`src/rtl/modexp_ctrl_if.sv`:
```
// modexp_ctrl_if: request/result and divider handshake bundle for modexp_ctrl.
interface modexp_ctrl_if #(
    parameter int WIDTH = 16,
    parameter int EXPW  = 16
);
    logic                 start;
    logic [WIDTH-1:0]     base;
    logic [EXPW-1:0]      exponent;
    logic [WIDTH-1:0]     modulus;
    logic [WIDTH-1:0]     result;
    logic                 busy;
    logic                 done;
    logic                 err;
    logic                 div_start;
    logic [2*WIDTH-1:0]   div_x;
    logic [2*WIDTH-1:0]   div_y;
    logic [2*WIDTH-1:0]   div_r;
    logic                 div_done;
    logic                 div_dbz;

    modport slave (
        input  start, base, exponent, modulus, div_r, div_done, div_dbz,
        output result, busy, done, err, div_start, div_x, div_y
    );

    modport master (
        output start, base, exponent, modulus, div_r, div_done, div_dbz,
        input  result, busy, done, err, div_start, div_x, div_y
    );
endinterface

```
`src/rtl/modexp_ctrl.sv`:
```
// modexp_ctrl: left-to-right square-and-multiply sequencer computing base^exponent mod modulus,
// issuing one external divider operation per modular reduction.
module modexp_ctrl #(
    parameter int WIDTH = 16,
    parameter int EXPW  = 16
) (
    input logic          clk,
    input logic          rst_n,
    modexp_ctrl_if.slave bus
);
    localparam int DW = 2 * WIDTH;
    localparam int KW = (EXPW > 1) ? $clog2(EXPW) : 1;

    typedef enum logic [1:0] {IDLE, ISSUE, WAIT, FIN} state_t;
    typedef enum logic [1:0] {RED, SQ, MUL} op_t;

    state_t           r_state, w_state;
    op_t              r_op, w_op;
    logic [WIDTH-1:0] r_base, w_base;
    logic [EXPW-1:0]  r_exp, w_exp;
    logic [WIDTH-1:0] r_mod, w_mod;
    logic [KW-1:0]    r_k, w_k;
    logic [WIDTH-1:0] r_acc, w_acc;
    logic [WIDTH-1:0] r_b, w_b;
    logic [WIDTH-1:0] r_result, w_result;
    logic             r_busy, w_busy;
    logic             r_err, w_err;
    logic [WIDTH-1:0] w_rem;
    logic [DW-1:0]    w_acc_x, w_b_x;
    logic             w_unused;

    assign w_rem    = bus.div_r[WIDTH-1:0];
    assign w_unused = ^bus.div_r[DW-1:WIDTH];
    assign w_acc_x  = {{WIDTH{1'b0}}, r_acc};
    assign w_b_x    = {{WIDTH{1'b0}}, r_b};

    always_comb begin
        w_state  = r_state;
        w_op     = r_op;
        w_base   = r_base;
        w_exp    = r_exp;
        w_mod    = r_mod;
        w_k      = r_k;
        w_acc    = r_acc;
        w_b      = r_b;
        w_result = r_result;
        w_busy   = r_busy;
        w_err    = r_err;
        case (r_state)
            IDLE: begin
                if (bus.start) begin
                    w_base = bus.base;
                    w_exp  = bus.exponent;
                    w_mod  = bus.modulus;
                    w_err  = 1'b0;
                    w_busy = 1'b1;
                    w_k    = KW'(EXPW - 1);
                    if (bus.modulus == '0) begin
                        w_state  = FIN;
                        w_err    = 1'b1;
                        w_result = '0;
                    end else begin
                        w_acc   = (bus.modulus == WIDTH'(1)) ? '0 : WIDTH'(1);
                        w_op    = RED;
                        w_state = ISSUE;
                    end
                end
            end
            ISSUE: w_state = WAIT;
            WAIT: begin
                if (bus.div_done) begin
                    if (bus.div_dbz) begin
                        w_err    = 1'b1;
                        w_result = '0;
                        w_state  = FIN;
                    end else begin
                        w_state = ISSUE;
                        if (r_op == RED) begin
                            w_b  = w_rem;
                            w_op = SQ;
                        end else begin
                            w_acc = w_rem;
                            // a set bit after its square needs a multiply before moving on
                            if (r_op == SQ && r_exp[r_k])
                                w_op = MUL;
                            else if (r_k == '0) begin
                                w_state  = FIN;
                                w_result = w_rem;
                            end else begin
                                w_k  = r_k - 1'b1;
                                w_op = SQ;
                            end
                        end
                    end
                end
            end
            FIN: begin
                w_busy  = 1'b0;
                w_state = IDLE;
            end
            default: w_state = IDLE;
        endcase
    end

    always_ff @(posedge clk) begin
        if (!rst_n) begin
            r_state  <= IDLE;
            r_op     <= RED;
            r_base   <= '0;
            r_exp    <= '0;
            r_mod    <= '0;
            r_k      <= '0;
            r_acc    <= '0;
            r_b      <= '0;
            r_result <= '0;
            r_busy   <= 1'b0;
            r_err    <= 1'b0;
        end else begin
            r_state  <= w_state;
            r_op     <= w_op;
            r_base   <= w_base;
            r_exp    <= w_exp;
            r_mod    <= w_mod;
            r_k      <= w_k;
            r_acc    <= w_acc;
            r_b      <= w_b;
            r_result <= w_result;
            r_busy   <= w_busy;
            r_err    <= w_err;
        end
    end

    // op, acc and b only change at the capture edge, so div_x is steady from ISSUE through WAIT
    assign bus.div_x     = (r_op == RED) ? {{WIDTH{1'b0}}, r_base} :
                           (r_op == SQ)  ? w_acc_x * w_acc_x : w_acc_x * w_b_x;
    assign bus.div_y     = {{WIDTH{1'b0}}, r_mod};
    assign bus.div_start = (r_state == ISSUE);
    assign bus.done      = (r_state == FIN);
    assign bus.result    = r_result;
    assign bus.busy      = r_busy;
    assign bus.err       = r_err;
endmodule
```
`src/flat_wrapper.sv`:
```
// flat-port wrapper written by rule: the top's interface ports become plain ports
module modexp_ctrl_flat 
#(
    parameter int WIDTH = 16,
    parameter int EXPW  = 16
)
  (clk, rst_n, bus_start, bus_base, bus_exponent, bus_modulus, bus_div_r, bus_div_done, bus_div_dbz, bus_result, bus_busy, bus_done, bus_err, bus_div_start, bus_div_x, bus_div_y);
  modexp_ctrl_if #(.WIDTH(WIDTH), .EXPW(EXPW)) bus_i ();
  input logic clk;
  input logic rst_n;
  input wire logic [$bits(bus_i.start)-1:0] bus_start;
  input wire logic [$bits(bus_i.base)-1:0] bus_base;
  input wire logic [$bits(bus_i.exponent)-1:0] bus_exponent;
  input wire logic [$bits(bus_i.modulus)-1:0] bus_modulus;
  input wire logic [$bits(bus_i.div_r)-1:0] bus_div_r;
  input wire logic [$bits(bus_i.div_done)-1:0] bus_div_done;
  input wire logic [$bits(bus_i.div_dbz)-1:0] bus_div_dbz;
  output wire logic [$bits(bus_i.result)-1:0] bus_result;
  output wire logic [$bits(bus_i.busy)-1:0] bus_busy;
  output wire logic [$bits(bus_i.done)-1:0] bus_done;
  output wire logic [$bits(bus_i.err)-1:0] bus_err;
  output wire logic [$bits(bus_i.div_start)-1:0] bus_div_start;
  output wire logic [$bits(bus_i.div_x)-1:0] bus_div_x;
  output wire logic [$bits(bus_i.div_y)-1:0] bus_div_y;
  assign bus_i.start = bus_start;
  assign bus_i.base = bus_base;
  assign bus_i.exponent = bus_exponent;
  assign bus_i.modulus = bus_modulus;
  assign bus_i.div_r = bus_div_r;
  assign bus_i.div_done = bus_div_done;
  assign bus_i.div_dbz = bus_div_dbz;
  assign bus_result = bus_i.result;
  assign bus_busy = bus_i.busy;
  assign bus_done = bus_i.done;
  assign bus_err = bus_i.err;
  assign bus_div_start = bus_i.div_start;
  assign bus_div_x = bus_i.div_x;
  assign bus_div_y = bus_i.div_y;
  modexp_ctrl #(.WIDTH(WIDTH), .EXPW(EXPW)) u_core (.clk(clk), .rst_n(rst_n), .bus(bus_i));
endmodule
```
`config.mk`:
```
export PLATFORM = asap7
export DESIGN_NAME = modexp_ctrl_flat
export DESIGN_NICKNAME = d
export VERILOG_FILES = /design/src/rtl/modexp_ctrl_if.sv /design/src/rtl/modexp_ctrl.sv /design/src/flat_wrapper.sv
export SDC_FILE = /design/constraint.sdc
export NUM_CORES = 1
export LEC_CHECK = 0
export ABC_AREA = 1
export BUFFER_PORTS_ARGS = -buffer_cell BUFx2_ASAP7_75t_R
export CORE_MARGIN = 0.5
export CORE_UTILIZATION = 57
export CORNER = TC
export DETAILED_ROUTE_END_ITERATION = 6
export PLACE_DENSITY_LB_ADDON = 0.08
export SLEW_MARGIN = 5
export SYNTH_ARGS = -nofsm -noshare
export SYNTH_HDL_FRONTEND = slang
export SYNTH_SLANG_ARGS = --single-unit
```
`constraint.sdc`:
```
# times in ps, capacitances in fF
create_clock -name clk -period 1192 [get_ports clk]
set_input_delay 357.6 -clock clk [delete_from_list [all_inputs] [get_ports clk]]
set_output_delay 357.6 -clock clk [all_outputs]
set_load 0.5 [all_outputs]
```
==> run summary, run 1 <==
The flow ran to the end, but the final reports show violations. The checks that failed: negative setup slack. Most common cell type on the critical path: FAx1_ASAP7_75t_R. The area growth from synthesis to layout is 13.35%. Synthesis instantiated 40 different standard cells from the library.

The first detailed-routing pass ran for 4 iterations. The first-pass GRT wire length was 10,760 um. The floorplan step defined a die boundary enclosing 571.1 sq um. Number of vias per cell: 6.952. Depth of the worst register-to-register path: 9. TritonCTS built the clock tree. Max-slew violation total from the final report: 0.

In the final timing run, aggregate negative setup slack is -784.5 ps. The tools report the effective utilization at floorplan as 0.5769. In this run the vertical extent of the chip is 23.90 um.

The deepest level of the CTS H-tree was 3. Summing all non-filler instances in the final layout gives an area of 338.8 sq um. Normalized max-slew margin: 0.2342. The wire length per cell was 2.034 um; the cell leakage power was 359.5 nW. The final critical-path share of the clock period was 1.058. After the first detailed-routing iteration, the DRC count stood at 443. CTS saw 106 sinks.

In this run the deepest clock path goes through 2 buffers. The logs give 0.1460 for the overall fraction of global-route tracks in use and 2,798 for the number of instances in the synthesized netlist. For this design, the slowest cell found on the critical path is DFFHQNx2_ASAP7_75t_R.

The synthesized netlist occupies a cell area of 298.9 sq um. The critical path's largest stage delay is 79 ps, and the total of warnings raised by yosys is 1. The type of destination of the critical path was an output pin. The logs give 6676 um for the wire length after detailed routing and 5508 um for the half-perimeter wire length after placement.

In this run the worst path has a maximum fanout of 5. In this run the mean area of a mapped cell was 0.1068 sq um. The number of buffers created by CTS was 9. Clock-pin slew was measured on the worst setup and hold paths at 24 ps.

The type of the worst min-delay path is reg -> reg. The number of hold violations in the final report is 0. The logs give -69.18 ps for the slack of the critical path and 0 for the hold buffer count at cts.

Setup repair after global routing could not meet its margin everywhere. The die span in x was 23.90 um. Once detail routing completed, the nets flagged for antenna violations numbered 0. Share of async-settable or async-resettable flops after synthesis: 0. Across the VDD grid, the largest voltage drop is 917.2 uV. The slew of the pin with the lowest slew margin was 245.0 ps. The number of I/O pins is 169. Row generation in the floorplan step produced 84 rows. Static timing analysis puts the maximum clock frequency at 792.9 MHz. In this run the clock root is driven by a BUFx8_ASAP7_75t_R. The logs give 22,820 for the via count and 321.7 sq um for the placed instance area. The fraction of layout instances using a drive strength above 1 is 0.3452. STA classifies the critical path startpoint as a flip-flop.

The logs give 58 ps for the source-to-sink clock delay at the later pin of the worst-skew pair and 4.252 ps for the worst clock skew. Setup violations remaining at the end of the flow were counted as 18. Entering global routing, the biggest net connects 63 pins. The register area share after synthesis came out at 0.1034.

The arrival time at the worst endpoint is 904 ps, and the final non-filler cell total is 3,282. Number of global-route vias before repair: 22,020. The total chip power is 515.3 uW.

After the last flow step, the layout net total stands at 3,499. Once placement completed, the tool counted placed cells totaling 3,152. The remaining global-route overflow is 0, and the number of maximum-capacitance violations is 0. Among all flip-flop cells after synthesis, the most frequent one is DFFHQNx1_ASAP7_75t_R. The category of the most critical setup path is reg -> out. The run gives 0 as the DRC violation count after routing. The final core utilization is 0.6539, and the instance count along the most critical hold path is 1. For flop-to-flop paths, the worst setup slack is 541 ps. During placement, the flow inserted port buffers numbering 136.

The synthesized flop and latch total was 106. The tools report the antenna cell count as 0. The region available for standard cell placement spans 518.1 sq um. For the routability congestion estimate, the log shows 0.6016. For the finished layout, the period the worst path requires is 1261 ps. Dividing total power by cell area gives a power density of 1521 nW/um^2. Data on the critical path is required at its endpoint by 834 ps.
[stage by stage]
stage | hold slack [ps] | setup slack [ps]
after global placement | 62.62 | -42.06
after CTS | 64.56 | -59.37
after global routing | 65.47 | -102.9
after floorplan | 58.70 | -0.1291
after detailed placement | 63.82 | -41.98
final | 64.34 | -69.18
[sequential cells by signal (all words and copies together), names as in the netlist]
name               count
u_core.r_b            16
u_core.r_mod          16
u_core.r_k             4
u_core.r_acc          16
u_core.r_state         2
u_core.r_base         16
u_core.r_exp          16
u_core.bus.busy        1
u_core.bus.err         1
u_core.r_op            2
u_core.bus.result     16
[Yosys cell counts (all sizes together), types with 4 or more instances]
library cell,n,share of area
OR4,4,0.0014
XOR2,211,0.11
OR2,6,0.0018
BUF,155,0.039
DFFHQN,106,0.10
AOI22,7,0.0034
AND3,56,0.016
OA21,140,0.048
AO221,13,0.0063
NAND3,6,0.0032
AO22,10,0.0044
AO21,123,0.036
XNOR2,25,0.013
OAI21,49,0.019
NAND2,99,0.030
AOI21,80,0.031
NOR2,446,0.13
AO32,38,0.015
AND2,121,0.035
INV,692,0.10
OA211,48,0.019
AND4,4,0.0014
OR3,39,0.011
FA,305,0.21
OAI22,5,0.0024
[metal layers]
metal | vias up | wire, um | global-route usage
M1 | 8374 | - | -
M2 | 12870 | 2215 | 0.3262
M3 | 1457 | 3640 | 0.3314
M4 | 116 | 735 | 0.02814
M5 | 0 | 85 | 0.01542
M6 | 0 | 0 | 0
M7 | - | 0 | 0
[report_power, final]
part           leakage (nW)  internal [mW]  switching [mW]
logic                   332          0.145           0.163
clock network          3.93         0.0397          0.0440
registers              24.0          0.116         0.00671
[cell usage in the layout, fill, tap and decap left out, types with 4 or more instances in the layout]
cell type / instances
AO21x2_ASAP7_75t_R: 4
OR2x2_ASAP7_75t_R: 6
OAI22x1_ASAP7_75t_R: 5
FAx1_ASAP7_75t_R: 305
DFFHQNx2_ASAP7_75t_R: 4
AOI21x1_ASAP7_75t_R: 80
OR3x1_ASAP7_75t_R: 39
OAI21x1_ASAP7_75t_R: 49
BUFx4f_ASAP7_75t_R: 4
BUFx12f_ASAP7_75t_R: 6
AO221x1_ASAP7_75t_R: 13
NOR2x2_ASAP7_75t_R: 20
BUFx6f_ASAP7_75t_R: 43
XOR2x2_ASAP7_75t_R: 211
BUFx2_ASAP7_75t_R: 117
DFFHQNx1_ASAP7_75t_R: 102
AO32x1_ASAP7_75t_R: 38
AND2x2_ASAP7_75t_R: 117
AND2x4_ASAP7_75t_R: 4
XNOR2x2_ASAP7_75t_R: 25
NAND3x1_ASAP7_75t_R: 6
TIELOx1_ASAP7_75t_R: 16
INVx1_ASAP7_75t_R: 669
NAND2x1_ASAP7_75t_R: 92
BUFx8_ASAP7_75t_R: 9
NAND2x2_ASAP7_75t_R: 7
OA211x2_ASAP7_75t_R: 48
NOR2x1_ASAP7_75t_R: 426
OR4x1_ASAP7_75t_R: 4
BUFx3_ASAP7_75t_R: 269
OA21x2_ASAP7_75t_R: 140
INVx2_ASAP7_75t_R: 21
AOI22x1_ASAP7_75t_R: 7
AO22x1_ASAP7_75t_R: 7
AO21x1_ASAP7_75t_R: 119
AND3x1_ASAP7_75t_R: 54
[kinds of logic (layout without fill, tap and decap cells)]
| group | Yosys count | count (layout) | share of synthesized area |
|---|---|---|---|
| other cells | 1 | 16 | 0.0001463 |
| simple gates | 784 | 784 | 0.2334 |
| fa+ha+maj | 307 | 307 | 0.2092 |
| compound gates | 517 | 517 | 0.1866 |
| buf+inv | 847 | 1148 | 0.1406 |
| flops | 106 | 106 | 0.1034 |
| xor+xnor | 236 | 236 | 0.1266 |
[layout make-up]
type	count	area [sq um]
Clock buffer	11	2.129
Clock inverter	5	1.356
Fill cell	2968	179.3
Inverter	692	30.65
Multi-Input combinational cell	1844	227.4
Sequential cell	106	30.97
Tap cell	168	4.899
Tie cell	16	0.6998
Timing Repair Buffer	440	40.66
[worst max-delay path, delay by kind of cell (launching register included)]
family | cells | cell delay [ps]
simple gates | 4 | 56
fa+ha+maj | 5 | 276
compound gates | 8 | 188
buf+inv | 9 | 171
flops | 1 | 79
xor+xnor | 2 | 70
[path summary, 6_finish.rpt]
check	from	endpoint
worst min-delay path	u_core.bus.err	u_core.bus.err
worst min register to register	u_core.bus.err	u_core.bus.err
worst max register to register	u_core.r_state[0]	u_core.r_acc[11]
worst max-delay path	u_core.r_acc[5]	bus_div_x[30]
[what timing repair did]
action	in CTS	in global routing
setup buffers	71	44
pin swaps	107	106
endpoints found under the setup margin	21	20
resized for setup	52	40
gates cloned	1	0
No activity file was read; power rests on OpenSTA's default activity.
==> run 2, diff against run 1 <==
Settings changed: CORE_UTILIZATION 57 to 63, SLEW_MARGIN 5 to 30.
Clock period 1192 ps to 1200 ps, I/O delays scaled along.
==> run 2 against run 1 <==
The run still ends with negative setup slack unresolved. Critical endpoint unchanged. Clock-buffer cell count is 1 lower. Combinational power increased by 3%. Largest cell class unchanged. Sequential share of layout area shrank 0.11 points. Worst setup slack improved by 8.5 ps. Clock power shrank 11%. Power down 0.24%. Hold slack worse by 1.8 ps. Clock skew up 0.23 ps. Largest power group unchanged. Die area shrank 9.1%. Sequential power is essentially flat. Final cell count up 0.73%. Non-clock buffer count rose by 32.
==> run summary, run 2 (synthesized netlist as in run 1, its figures left out) <==
The flow ran to the end, but the final reports show violations. The final reports fail on negative setup slack. The number of vias per cell works out to 6.940 (-0.18%). The number of buffers created by CTS was 9 (unchanged). The worst setup path is captured at an output pin. The most common cell type on the critical path was FAx1_ASAP7_75t_R. The die span in x works out to 22.78 um (-4.7%). The internal reg-to-reg setup slack is 612 ps (+72 ps), and the deepest level of the CTS H-tree is 3 (unchanged). The number of buffer cells added on primary ports is 136 (unchanged). Antenna cell count: 0 (unchanged). The share of power burned in registers is 0.238 (about the same). The placed cell count was 3,140 (-0.38%). The library cells used most frequently in the layout, excluding fill and tap cells, are INVx1_ASAP7_75t_R (674), NOR2x1_ASAP7_75t_R (408), FAx1_ASAP7_75t_R (305), BUFx3_ASAP7_75t_R (282), XOR2x2_ASAP7_75t_R (211). For the source-to-sink clock delay at the later pin of the worst-skew pair, the log shows 59 ps (about the same). The length of the first detailed-routing pass in iterations was 4 (unchanged). Core footprint: 468.9 sq um (-9.5%).

Leaving out fill and tap cells, the most frequent cell in the layout is INVx1_ASAP7_75t_R. The worst clock skew was 4.477 ps (+0.2252 ps); the vertical die dimension was 22.78 um (-4.7%). The largest net degree at the start of global routing is 64 (+1.6%). The power per standard cell area came out at 1498 nW/um^2 (-1.5%). Slew of the pin with the lowest slew margin: 187.1 ps (-57.96 ps). Setup repair after global routing could not meet its margin everywhere. The clock tree root driver cell is BUFx8_ASAP7_75t_R.

STA classifies the critical path startpoint as a flip-flop. The wire length per cell came out at 2.027 um (-0.34%). Relative area change from synthesis to final layout: 14.85%.

The run gives 6702 um (+0.39%) as the wire length after detailed routing. For the maximum ir drop on the vdd rail, the log shows 1231 uV (+34%). By startpoint and endpoint, the worst setup path is classified as reg -> out.

The tools report the slack of the critical path as -60.71 ps (+8.466 ps). The time the worst path needs with I/O delays and setup was 1261 ps; the switching fraction of total power was 0.4168 (+0.001532). The path class of the tightest hold or removal check is reg -> reg.

The tools report the half-perimeter wire length after placement as 5408 um (-1.8%). The placed instance area is 321.2 sq um (-0.15%). On the critical path, the stage with the largest delay is an instance of DFFHQNx2_ASAP7_75t_R.

The clock-pin slew on the worst setup and hold paths is 23 ps (about the same), and the routability congestion estimate is 0.6156 (+2.3%). The area enclosed by the die boundary came out at 518.9 sq um (-9.1%). TritonCTS built the clock tree.

The DRC violation count after routing is 0 (unchanged), and the via count is 22,940 (+0.55%). For the net switching power, the log shows 214.3 uW (+0.13%). For the overall fraction of global-route tracks in use, the log shows 0.1579 (+0.01184).

The final critical-path share of the clock period was 1.051; the number of global-route vias before repair was 22,370 (+1.6%). The arrival time at the worst endpoint is 901 ps (-3 ps). The run gives 0.4154 (+0.1811) as the normalized max-slew margin. The cell type group with the largest total delay on the critical path was adder cells. The cell internal power dissipation is 299.5 uW (-0.50%).

Portion of total power attributed to combinational logic: 0.617 (+0.019). The number of buffers and inverters on the critical path is 11 (+2). The number of hold violations in the final report was 0 (unchanged). The cell leakage power is 369.3 nW (+2.7%).

The remaining global-route overflow is 0 (unchanged), and the number of antenna-violating nets in the routed design is 0 (unchanged). The number of nets in the finished design is 3,531 (+0.91%), and the number of I/O pins is 169 (unchanged). The initial DRC count is 458 (+3.4%). The run gives 80 (-4.8%) as the row count. The pre-CTS worst setup slack is -44.99 ps (-3.005 ps). The part of the power in the clock network is 0.145 (-0.017). The max-slew violation total from the final report came out at 0 (unchanged). The number of maximum-capacitance violations was 0 (unchanged).

The number of buffers between clock root and the deepest sink is 2 (unchanged), and the fraction of layout instances using a drive strength above 1 is 0.3573 (+0.01206). The total chip power was 514.1 uW (-0.24%). Critical path's largest stage delay: 75 ps (-3 ps).

The tools report the total negative setup slack as -693.6 ps (+90.94 ps). The final non-filler cell total came out at 3,306 (+0.73%). First-pass GRT wire length: 10,670 um (-0.87%).

The hold buffer count at cts is 0 (unchanged), and the CTS sink count is 106 (unchanged). The effective utilization at floorplan is 0.6374 (+0.06049), and the maximum clock frequency is 793.2 MHz. The total setup violations reported at the end of the flow was 18 (unchanged); the largest driver fanout on the critical path was 4 (-1).

Required time reported for the critical path endpoint: 840 ps (+6 ps). The post-layout instance area was 343.3 sq um (+1.3%).
## run 2: worst reg2reg max path: stages, from the launching register on
cell,delay (ps)
DFFHQNx1_ASAP7_75t_R,99
AND2x2_ASAP7_75t_R,82
INVx1_ASAP7_75t_R,91
BUFx6f_ASAP7_75t_R,39
AND4x1_ASAP7_75t_R,48
NOR2x1_ASAP7_75t_R,17
NOR2x1_ASAP7_75t_R,53
INVx1_ASAP7_75t_R,80
AO21x1_ASAP7_75t_R,38
OA211x2_ASAP7_75t_R,35
## run 2: routing by layer
| layer | track usage | vias to the layer above | wire length [um] |
|---|---|---|---|
| M3 | 0.3625 | 1490 | 3690 |
| M5 | 0.02279 | 0 | 159 |
| M2 | 0.3422 | 12850 | 2090 |
| M7 | 0 | - | 0 |
| M4 | 0.03308 | 165 | 762 |
| M6 | 0 | 0 | 0 |
| M1 | - | 8435 | - |
## run 2: power groups by stage
stage          clock, mW  combinational (mW)  sequential (mW)
5_1_grt           0.0776               0.331            0.123
3_5_place_dp           0               0.278            0.126
6_report          0.0747               0.317            0.122
4_1_cts           0.0750               0.299            0.122
3_3_place_gp           0               0.275            0.126
2_1_floorplan          0               0.222            0.124
## run 2: path summary, 6_finish.rpt
kind,from,endpoint,cells past startpoint
max reg2reg,u_core.r_op[1],u_core.bus.result[0],9
min,u_core.bus.err,u_core.bus.err,1
max,u_core.r_acc[6],bus_div_x[30],29
min reg2reg,u_core.bus.err,u_core.bus.err,1
## run 2: metrics by stage
step / util / hold slack (ps)
floorplan: - / 58.70
finish: 0.7321 / 62.56
detailed placement: 0.6850 / 60.92
CTS: 0.7091 / 62.33
global placement: 0.6844 / 62.20
global route: 0.7321 / 64.12
## run 2: cell type report
class                   instances  area [sq um]
multi-input cells            1844         228.4
fillers                      2566         125.6
repair buffers                472         44.99
flip-flops and latches        106         31.01
inverters                     692         30.57
well taps                     160         4.666
clock buffers                  10         1.691
clock inverters                 6         1.225
tie cells                      16        0.6998
## run 2: timing repair
item                                    in CTS  in global routing
pin swaps                                  108                175
endpoints found under the setup margin      20                 21
gates cloned                                 2                  3
setup buffers                               71                 74
gates resized for setup                     59                 78
